**config.mk**
```make
export PLATFORM = ihp-sg13g2
export DESIGN_NAME = core_lock_client
export DESIGN_NICKNAME = d
export VERILOG_FILES = /design/src/rtl/core_lock_client.sv
export SDC_FILE = /design/constraint.sdc
export NUM_CORES = 1
export LEC_CHECK = 0
export ABC_CLOCK_PERIOD_IN_PS = 1700
export BUFFER_PORTS_ARGS = -buffer_cell sg13g2_buf_2
export CORE_MARGIN = 35
export CORE_UTILIZATION = 60
export CTS_CLUSTER_SIZE = 5
export DETAILED_ROUTE_END_ITERATION = 10
export PLACE_DENSITY = 0.82
export SLEW_MARGIN = 10
export SYNTH_ARGS = -nofsm -noshare
export SYNTH_HDL_FRONTEND = slang
export SYNTH_SLANG_ARGS = --single-unit
```
**constraint.sdc**
```tcl
create_clock -name clk -period 1.7 [get_ports clk]
set_input_delay 0.34 -clock clk [delete_from_list [all_inputs] [get_ports clk]]
set_output_delay 0.34 -clock clk [all_outputs]
set_load 0.05 [all_outputs]
```
**src/rtl/core_lock_client.sv**
```systemverilog
// Lock client: requests a shared resource from a two-core arbiter,
// performs a burst of beats while granted and releases with a req gap.
module core_lock_client #(
  parameter int LEN_W    = 8,
  parameter int WAIT_MAX = 255,
  parameter int GAP      = 2
) (
  input  logic             clk,
  input  logic             rst,
  input  logic             start,
  input  logic [LEN_W-1:0] len,
  input  logic             grant,
  output logic             req,
  output logic             acc_en,
  output logic [LEN_W-1:0] beat_cnt,
  output logic             busy,
  output logic             done,
  output logic             timeout
);

  typedef enum logic [1:0] {
    S_IDLE,
    S_REQ,
    S_ACCESS,
    S_RELEASE
  } state_t;

  localparam logic [15:0] WAIT_LAST = 16'(WAIT_MAX - 1);
  localparam logic [15:0] GAP_LAST  = 16'(GAP - 1);

  state_t           state, state_n;
  logic [LEN_W-1:0] len_q, len_n, beat_n;
  logic [15:0]      wait_q, wait_n;
  logic [15:0]      gap_q, gap_n;
  logic             done_n, timeout_n, req_n;

  always_ff @(posedge clk or posedge rst) begin
    if (rst) begin
      state    <= S_IDLE;
      len_q    <= '0;
      beat_cnt <= '0;
      wait_q   <= '0;
      gap_q    <= '0;
      done     <= 1'b0;
      timeout  <= 1'b0;
      req      <= 1'b0;
    end else begin
      state    <= state_n;
      len_q    <= len_n;
      beat_cnt <= beat_n;
      wait_q   <= wait_n;
      gap_q    <= gap_n;
      done     <= done_n;
      timeout  <= timeout_n;
      req      <= req_n;
    end
  end

  always_comb begin
    state_n   = state;
    len_n     = len_q;
    beat_n    = beat_cnt;
    wait_n    = wait_q;
    gap_n     = gap_q;
    done_n    = 1'b0;
    timeout_n = 1'b0;
    unique case (state)
      S_IDLE: begin
        if (start) begin
          if (len == '0) begin
            done_n = 1'b1;
          end else begin
            state_n = S_REQ;
            len_n   = len;
            beat_n  = '0;
            wait_n  = '0;
          end
        end
      end
      S_REQ: begin
        if (grant) begin
          state_n = S_ACCESS;
        end else begin
          wait_n = wait_q + 16'd1;
          if (wait_q == WAIT_LAST) begin
            state_n   = S_RELEASE;
            gap_n     = '0;
            timeout_n = 1'b1;
          end
        end
      end
      S_ACCESS: begin
        if (grant) begin
          beat_n = beat_cnt + 1'b1;
          if (beat_cnt == len_q - 1'b1) begin
            state_n = S_RELEASE;
            gap_n   = '0;
            done_n  = 1'b1;
          end
        end else begin
          // lock lost: re-arbitrate, keep progress
          state_n = S_REQ;
          wait_n  = '0;
        end
      end
      S_RELEASE: begin
        if (gap_q == GAP_LAST) state_n = S_IDLE;
        else gap_n = gap_q + 16'd1;
      end
      default: state_n = S_IDLE;
    endcase
    req_n = (state_n == S_REQ) || (state_n == S_ACCESS);
  end

  assign acc_en = (state == S_ACCESS) && grant;
  assign busy   = (state != S_IDLE);

endmodule

```
==> results of run 1 <==
## critical path, stage by stage (launching register included)
cell and delay [ps]:
dfrbpq_1 240, nor4_2 260, xor2_1 160, a221oi_1 120, or4_1 230, o21ai_1 150
buf_1 200, a21oi_1 100
## synth_stat cells
library cell	count	share of area [%]
a21o_1	6	1.4
nand2_1	24	3.2
nor4_1	12	2.4
xor2_1	18	4.8
buf_1	5	0.67
a21oi_1	30	5.0
nand2b_1	10	1.7
and4_1	1	0.27
or2_1	4	0.67
mux2_1	10	3.4
a221oi_1	1	0.27
and2_1	13	2.2
xnor2_1	4	1.1
nor2b_1	4	0.67
o21ai_1	36	6.0
nand2_2	1	0.20
nor2_2	1	0.20
a22oi_1	5	1.0
nand4_1	10	2.0
dfrbpq_1	53	48
nor2_1	27	3.6
and3_1	4	0.94
or4_1	3	0.81
inv_1	23	2.3
buf_4	2	0.54
nand3_1	20	3.4
nor3_1	11	1.8
nor3_2	1	0.30
buf_2	3	0.50
nor4_2	1	0.40
## routing by layer
metal / track usage, % / up-vias / share of wire [%]
Metal1: - / 1349 / -
Metal3: 6.93 / 58 / 42
Metal2: 12.5 / 1103 / 55
Metal5: 0 / - / 0
Metal4: 0 / 0 / 3.0
## power by group
part           internal (mW)  total, mW  switching (mW)
combinational          0.473       1.21           0.736
sequential              2.08       2.27           0.193
clock                  0.200      0.452           0.252
## stage by stage
| stage | cells | area, µm² | hold slack, ps |
|---|---|---|---|
| 3_3_place_gp | 385 | 5730 | 300 |
| 5_1_grt | 397 | 5880 | 279 |
| 2_1_floorplan | 343 | 5400 | 280 |
| 3_5_place_dp | 385 | 5730 | 307 |
| 6_report | 397 | 5880 | 300 |
| 4_1_cts | 397 | 5880 | 281 |
## kinds of logic (layout without fill, tap and decap cells)
family | Yosys count | count (layout) | synth area share, %
compound gates | 78 | 78 | 13.8
simple gates | 147 | 147 | 24.8
flops | 53 | 53 | 48.1
buf+inv | 33 | 87 | 4.03
mux | 10 | 10 | 3.36
xor+xnor | 22 | 22 | 5.91
## cell usage in the layout, fill, tap and decap left out, types with 5 or more instances in the layout
cell type / instances
nand2b_1: 10
nand2_1: 24
buf_4: 9
nand4_1: 10
a22oi_1: 5
nand3_1: 20
mux2_1: 10
xor2_1: 18
and2_1: 13
buf_2: 26
a21oi_1: 30
a21o_1: 6
nor4_1: 12
inv_1: 26
buf_1: 26
nor3_1: 11
dfrbpq_1: 53
nor2_1: 27
o21ai_1: 36
## state kept, by name (all words and copies together) (netlist names)
name,flops
gap_q,16
wait_q,16
beat_cnt,8
len_q,8
state,2
done,1
req,1
timeout,1
## final cells by class
type / count / area, µm² / area share, %
timing repair buffer: 52 / 425 / 7.22
clock inverter: 3 / 16.3 / 0.278
multi-input combinational: 257 / 2590 / 44.0
inverter: 23 / 125 / 2.13
sequential: 53 / 2600 / 44.2
clock buffer: 9 / 131 / 2.22
## worst min-delay path by stage
stage / slack [ps] / end
3_5_place_dp: 310 / wait_q[8]
6_report: 300 / len_q[0]
5_1_grt: 280 / len_q[0]
2_1_floorplan: 280 / wait_q[8]
3_3_place_gp: 300 / wait_q[2]
4_1_cts: 280 / len_q[0]
==> metrics.md, run 1 <==
| Metric | Value |
|---|---|
| Fraction of layout instances using a drive strength above 1 | under 10% |
| Max-slew violations | 0 |
| Terminus of the critical flop-to-flop path | gap_q[3] |
| Tot Pwr | ~4 mW |
| Max Cap Violations | 0 |
| Drc violations | 0 |
| Final worst path period share | a little over nine tenths |
| Hold buffers post-CTS | 0 |
| First-pass GRT wire length | between 10000 and 15000 µm |
| Unique masters post-synth | 30 |
| Total core area | ~8600 µm² |
| # Post-CTS Setup Buffers | 0 |
| Antenna fix cells | 0 |
| CTS tree | built |
| Die H | 165 µm |
| Min Tclk post-route | 1590 ps |
| Die Footprint | roughly 27000 µm² |
| R2R depth | 7 |
| RSZ-0062 raised after global routing | false |
| Crit end category | flop |
| Slew @ Worst Pin | between 300 and 400 ps |
| Metal4 routed WL | ~270 µm |
| Io pins | 25 |
| R2r setup slk | about 110 ps |
| Clk_skew | 5.79 ps |
| Fillers | 425 |
| CTS Root Cell | buf_4 |
| Max Clk Rate | 0.628 GHz |
| Largest net degree at the start of global routing | 9 |
| Sequential share of the synthesized area | a little under 50% |
| CTS Buf Count | 9 |
| Pwr Density | between 600 and 700 nW/µm² |
| CP Data Arrival Time | around 1700 ps |
| Synthesized cell area | approximately 5400 µm² |
| Post-synthesis cell count | roughly 340 |
| P&R area growth vs syn | 8.87% |
| Tapcell count | 0 |
| Hold depth | 3 |
| Syn avg cell area | 15.7 µm² |
| Pre-CTS setup slack | between 100 and 150 ps |
| Final Hold Fails | 0 |
| Slew headroom | 86.0% |
| All-Layer GR Usage | under 10% |
| Die width | 165 µm |
| WL per Instance | 22.9 µm |
| Setup TNS | 0 ps |
| PortBufs | 24 |
| RR Startpoint | len_q[1] |
| Nets | 408 |
| Max-fanout violation count | 0 |
| Drt total wl | 9100 µm |
| Number of antenna violations at the first check in global routing | 0 |
| Critical path origin | len_q[1] |
| Setup violators final | 0 |
| Clock Pin Slew Worst Setup and Hold Paths | 50 ps |
| Post-layout worst setup margin | 109 ps |
| CP Class | reg2reg |
| H-tree levels | 3 |
| Initial DRT Pass Iterations | 4 |
| Initial Util | 62.9% |
| Post-Syn Nets | around 360 |
| Hold path start | len[0] |
| GRT overflow | 0 |
| Max Root-Sink Buffers | 2 |
| Leakage | slightly below 200 nW |
| Initial DRC count | around 130 |
| Vias in the first global route | roughly 2.5k |
| CTS sink cnt | between 50 and 60 |
| Clock Latency Late Sink | roughly 230 ps |
| FF+latch count, synth | 53 |
| Detailed-placement wirelength estimate | between 7000 and 8000 µm |
| Routed wl Metal3 | 3810 µm |
| Number of core rows | 24 |
| CP endpoint | gap_q[3] |
| Fin util | approximately two thirds |
| Via count | around 2.5k |
| Synth Warn # | 1 |
| Post-CTS sizing | 0 |
| CP startpoint kind | flop |
| Routed Metal2 length | around 5000 µm |
| GP Congestion | between 0.4 and 0.5 |
| Worst-path fanout max | 8 |
| CP required | around 1800 ps |
| VDD IR max | roughly 11000 µV |
| Hold Crit Class | in2reg |
| DR vias/cell | between 6 and 7 |
| Antenna-violating nets left | 0 |
| Outcome | finished clean |
No activity file was read; power rests on OpenSTA's default activity.
==> inputs of run 2 (changes only) <==
Settings changed: CTS_CLUSTER_SIZE 5 to 6, PLACE_DENSITY 0.82 to 0.92.
==> metrics.md, run 2 (synthesis results as in run 1) <==
| Metric | Value |
|---|---|
| Final Hold Fails | 0 |
| Clock Latency Late Sink | roughly 230 ps |
| Hold Crit Class | in2reg |
| CTS Root Cell | buf_4 |
| Drt total wl | ~9600 µm |
| CP Data Arrival Time | ~1700 ps |
| WL per Instance | around 24 µm |
| Max-slew violations | 0 |
| P&R area growth vs syn | 9.58% |
| Via count | 2599 |
| H-tree levels | 3 |
| Number of antenna violations at the first check in global routing | 0 |
| Cell Count, Final, Fillers Out | approximately 400 |
| RSZ-0062 raised after global routing | false |
| Io pins | 25 |
| Clock Pin Slew Worst Setup and Hold Paths | 50 ps |
| Max Clk Rate | around 0.64 GHz |
| Pwr Density | approximately 670 nW/µm² |
| Antenna-violating nets left | 0 |
| Fillers | approximately 400 |
| CTS Buf Count | 9 |
| Worst-path fanout max | 8 |
| Max-fanout violation count | 0 |
| Antenna fix cells | 0 |
| CTS tree | built |
| Routed wl Metal3 | 3990 µm |
| Final worst path period share | between 90% and 100% |
| Post-CTS sizing | 0 |
| Placed cell areas | between 5000 and 6000 µm² |
| Tot Pwr | 3.97 mW |
| Nets | between 400 and 500 |
| Tapcell count | 0 |
| Max Root-Sink Buffers | 2 |
| DR vias/cell | around 6.5 |
| Hold buffers post-CTS | 0 |
| PortBufs | 24 |
| Initial DRT Pass Iterations | 4 |
| Die H | about 160 µm |
| Initial Util | a little over three fifths |
| Metal4 routed WL | between 300 and 400 µm |
| CP Class | reg2reg |
| CTS sink cnt | 53 |
| Total core area | between 8000 and 9000 µm² |
| GRT overflow | 0 |
| Number of core rows | 24 |
| Routed Metal2 length | 5200 µm |
| CP startpoint kind | flop |
| Setup violators final | 0 |
| Vias in the first global route | approximately 2.5k |
| Slew @ Worst Pin | roughly 350 ps |
| Cells after DPL | 386 |
| Commonest non-fill, non-tap cell in the layout | dfrbpq_1 |
| Die width | around 160 µm |
| CP required | 1800 ps |
| Setup TNS | 0 ps |
| Final Cell Area | 5920 µm² |
| Detailed-placement wirelength estimate | slightly below 8000 µm |
| # Post-CTS Setup Buffers | 0 |
| First-pass GRT wire length | 15400 µm |
| Die Footprint | approximately 27000 µm² |
| Slew headroom | a little under nine tenths |
| Max Cap Violations | 0 |
| Clk_skew | approximately 5.4 ps |
| Fraction of layout instances using a drive strength above 1 | 10.6% |
| Post-layout worst setup margin | about 130 ps |
| All-Layer GR Usage | between 4 and 5% |
| Outcome | finished clean |
| Leakage | around 200 nW |
| Leading cell types in the layout, fill and taps excluded | 53 x dfrbpq_1, 36 x o21ai_1, 30 x a21oi_1 |
| Pre-CTS setup slack | around 120 ps |
| Drc violations | 0 |
| Crit end category | flop |
| Largest regs | gap_q: 16 flops, wait_q: 16 flops |
| Min Tclk post-route | around 1600 ps |
| Initial DRC count | roughly 140 |
| GP Congestion | between 0.4 and 0.5 |
| Largest net degree at the start of global routing | 9 |
| VDD IR max | around 8400 µV |
## run 2: metal layers
| metal | part of all wire [%] | track usage, % |
|---|---|---|
| Metal2 | 54 | 13.1 |
| Metal5 | 0 | 0 |
| Metal3 | 42 | 7.05 |
| Metal4 | 4.1 | 0 |
## run 2: per-stage QoR
step / util (%) / hold WS [ps]
3_3_place_gp: 67.3 / 300
4_1_cts: 69.0 / 277
2_1_floorplan: - / 280
5_1_grt: 69.0 / 272
3_5_place_dp: 67.3 / 307
6_report: 69.0 / 297
## run 2: cell type report
| type | count | area [µm²] | share of cell area [%] |
|---|---|---|---|
| Clock buffer | 9 | 131 | 2.21 |
| Clock inverter | 3 | 16.3 | 0.276 |
| Inverter | 23 | 125 | 2.12 |
| Multi-Input combinational cell | 257 | 2590 | 43.7 |
| Sequential cell | 53 | 2600 | 43.9 |
| Timing Repair Buffer | 53 | 463 | 7.82 |
## run 2: worst max-delay path, cell delays in order, from the launching register on
cell and delay, ps:
dfrbpq_1 230, nor4_2 230, xor2_1 170, a221oi_1 140, or4_1 220, o21ai_1 150
buf_1 190, a21oi_1 100
## run 2: power breakdown
group | internal, mW | switching [mW] | total, mW
clock network | 0.201 | 0.256 | 0.457
logic | 0.490 | 0.765 | 1.25
registers | 2.08 | 0.185 | 2.26
total | 2.77 | 1.21 | 3.97
## run 2: final timing paths
kind                                start         to  slack [ps]  depth (start not counted)
worst max-delay path             len_q[2]   gap_q[7]         130                          7
min in group asynchronous             rst   len_q[7]         410                          2
worst min-delay path               len[0]   len_q[0]         300                          3
worst min register to register  wait_q[8]  wait_q[8]         320                          2
worst max register to register   len_q[2]   gap_q[7]         130                          7
max in group asynchronous             rst  gap_q[14]         890                          4
==> inputs of run 3 (changes only) <==
--- a/config.mk
+++ b/config.mk
@@ -7,5 +7,5 @@
 export LEC_CHECK = 0
-export ABC_CLOCK_PERIOD_IN_PS = 1700
+export ABC_CLOCK_PERIOD_IN_PS = 1600
 export BUFFER_PORTS_ARGS = -buffer_cell sg13g2_buf_2
-export CORE_MARGIN = 35
+export CORE_MARGIN = 24
 export CORE_UTILIZATION = 60
==> constraint.sdc (replaced) <==
create_clock -name clk -period 1.6 [get_ports clk]
set_input_delay 0.32 -clock clk [delete_from_list [all_inputs] [get_ports clk]]
set_output_delay 0.32 -clock clk [all_outputs]
set_load 0.005 [all_outputs]
==> metrics.md, run 3 (synthesis results as in run 1) <==
| Metric | Value |
|---|---|
| Number of antenna violations at the first check in global routing | 0 |
| Number of core rows | 24 |
| Routed Metal2 length | just under 5000 µm |
| Clock Pin Slew Worst Setup and Hold Paths | approximately 50 ps |
| VDD IR max | between 10000 and 15000 µV |
| CP Cell Sequence | xnor2_1 > mux2_1 > mux2_1 > or4_1 > o21ai_1 > buf_2 > a21oi_1 |
| Routed wl Metal3 | between 3000 and 4000 µm |
| WL per Instance | between 20 and 25 µm |
| CP startpoint kind | flop |
| Drc violations | 0 |
| Clk_skew | between 4 and 5 ps |
| Nets | a little over 400 |
| Leakage | 198 nW |
| RSZ-0062 raised after global routing | false |
| Pwr Density | between 600 and 700 nW/µm² |
| Largest regs | gap_q: 16 flops, wait_q: 16 flops |
| Commonest non-fill, non-tap cell in the layout | dfrbpq_1 |
| R2r setup slk | between 100 and 150 ps |
| Max-slew violations | 0 |
| Initial DRC count | approximately 240 |
| CTS sink cnt | 53 |
| CP Data Arrival Time | 1580 ps |
| Initial DRT Pass Iterations | 4 |
| CP most frequent cell | mux2_1 |
| Vias in the first global route | ~2.6k |
| CP required | between 1500 and 2000 ps |
| Pre-CTS setup slack | slightly below 40 ps |
| CP peak stage delay | roughly 250 ps |
| Hold buffers post-CTS | 0 |
| Setup TNS | 0 ps |
| RR Startpoint | beat_cnt[7] |
| Setup violators final | 0 |
| Slew headroom | a little under nine tenths |
| Slew @ Worst Pin | 344 ps |
| Max-fanout violation count | 0 |
| Hold Crit Class | in2reg |
| Max Clk Rate | about 0.7 GHz |
| Max Cap Violations | 0 |
| Outcome | finished clean |
| Die Footprint | 20400 µm² |
| P&R area growth vs syn | 9.64% |
| Final Hold Fails | 0 |
| Min Tclk post-route | around 1500 ps |
| Initial Util | 62.9% |
| Total core area | between 8000 and 9000 µm² |
| Die width | 143 µm |
| First-pass GRT wire length | about 15000 µm |
| Tapcell count | 0 |
| PortBufs | 24 |
| Clock Latency Late Sink | 230 ps |
| Antenna-violating nets left | 0 |
| Fillers | 398 |
| Crit-path slowest cell | or4_1 |
| Max Root-Sink Buffers | 2 |
| CTS Buf Count | 9 |
| Antenna fix cells | 0 |
| Leading cell types in the layout, fill and taps excluded | 53 x dfrbpq_1, 36 x o21ai_1, 30 x a21oi_1 |
| Fraction of layout instances using a drive strength above 1 | 10.8% |
| DR vias/cell | between 6 and 7 |
| Io pins | 25 |
| GRT overflow | 0 |
| Crit end category | flop |
| Post-layout worst setup margin | 135 ps |
| Final worst path period share | between 90% and 100% |
| Largest net degree at the start of global routing | 9 |
| H-tree levels | 3 |
| Hold path start | len[5] |
| Detailed-placement wirelength estimate | approximately 7300 µm |
| CTS tree | built |
| CP Class | reg2reg |
| Drt total wl | roughly 9400 µm |
| Hold depth | 2 |
| Worst-path fanout max | 8 |
| Metal4 routed WL | 669 µm |
| Die H | between 100 and 150 µm |
| Via count | 2710 |
| CTS Root Cell | buf_4 |
| R2R depth | 7 |
| All-Layer GR Usage | about 6.5% |
| WHS Endpoint | len_q[5] |
| GP Congestion | around 0.47 |
| Terminus of the critical flop-to-flop path | gap_q[6] |
run 3: repair_timing:
action	in CTS	in global routing
setup buffers	0	1
endpoints found under the setup margin	0	8
resized for setup	0	1
run 3: how the worst max path moves through the flow:
stage,start,endpoint,slack [ps],cells after the start
after global routing,len_q[0],gap_q[6],20,8
final,beat_cnt[7],gap_q[6],130,7
after floorplan,rst,beat_cnt[0],140,1
after detailed placement,len[0],wait_q[15],40,8
after global placement,len[0],wait_q[15],120,8
after CTS,len_q[0],gap_q[6],40,7
run 3: layout make-up:
class                   count  area [µm²]  share of cell area [%]
clock buffers               9         131                    2.21
inverters                  23         125                    2.11
multi-input cells         257        2590                    43.7
repair buffers             54         466                    7.88
flip-flops and latches     53        2600                    43.9
clock inverters             3        16.3                   0.276
run 3: power by group:
part           switching, mW  total [mW]  internal [mW]
registers              0.198        2.40           2.21
logic                  0.715        1.24          0.521
clock network          0.276       0.490          0.213
run 3: metrics by stage:
step	cells	hold WS, ps	total power, mW	utilization (%)	area [µm²]
2_1_floorplan	343	280	3.26	-	5400
3_3_place_gp	386	295	3.55	67.2	5760
3_5_place_dp	386	310	3.62	67.2	5760
4_1_cts	398	270	4.12	68.9	5910
5_1_grt	399	264	4.35	69.0	5920
6_report	399	291	4.13	69.0	5920
run 3: critical path, delay by kind of cell, from the launching register on:
| kind | cells | cell delay [ps] |
|---|---|---|
| AO/OA/AOI/OAI | 2 | 250 |
| XOR/XNOR | 1 | 140 |
| buffers and inverters | 1 | 160 |
| flip-flops | 1 | 220 |
| multiplexers | 2 | 320 |
| AND/OR/NAND/NOR | 1 | 250 |
run 3: metal layers:
layer	track usage [%]	vias up	share of wire, %
Metal1	-	1361	-
Metal2	17.5	1223	52
Metal3	9.16	124	41
Metal4	0.460	2	7.2
Metal5	0	-	0.075
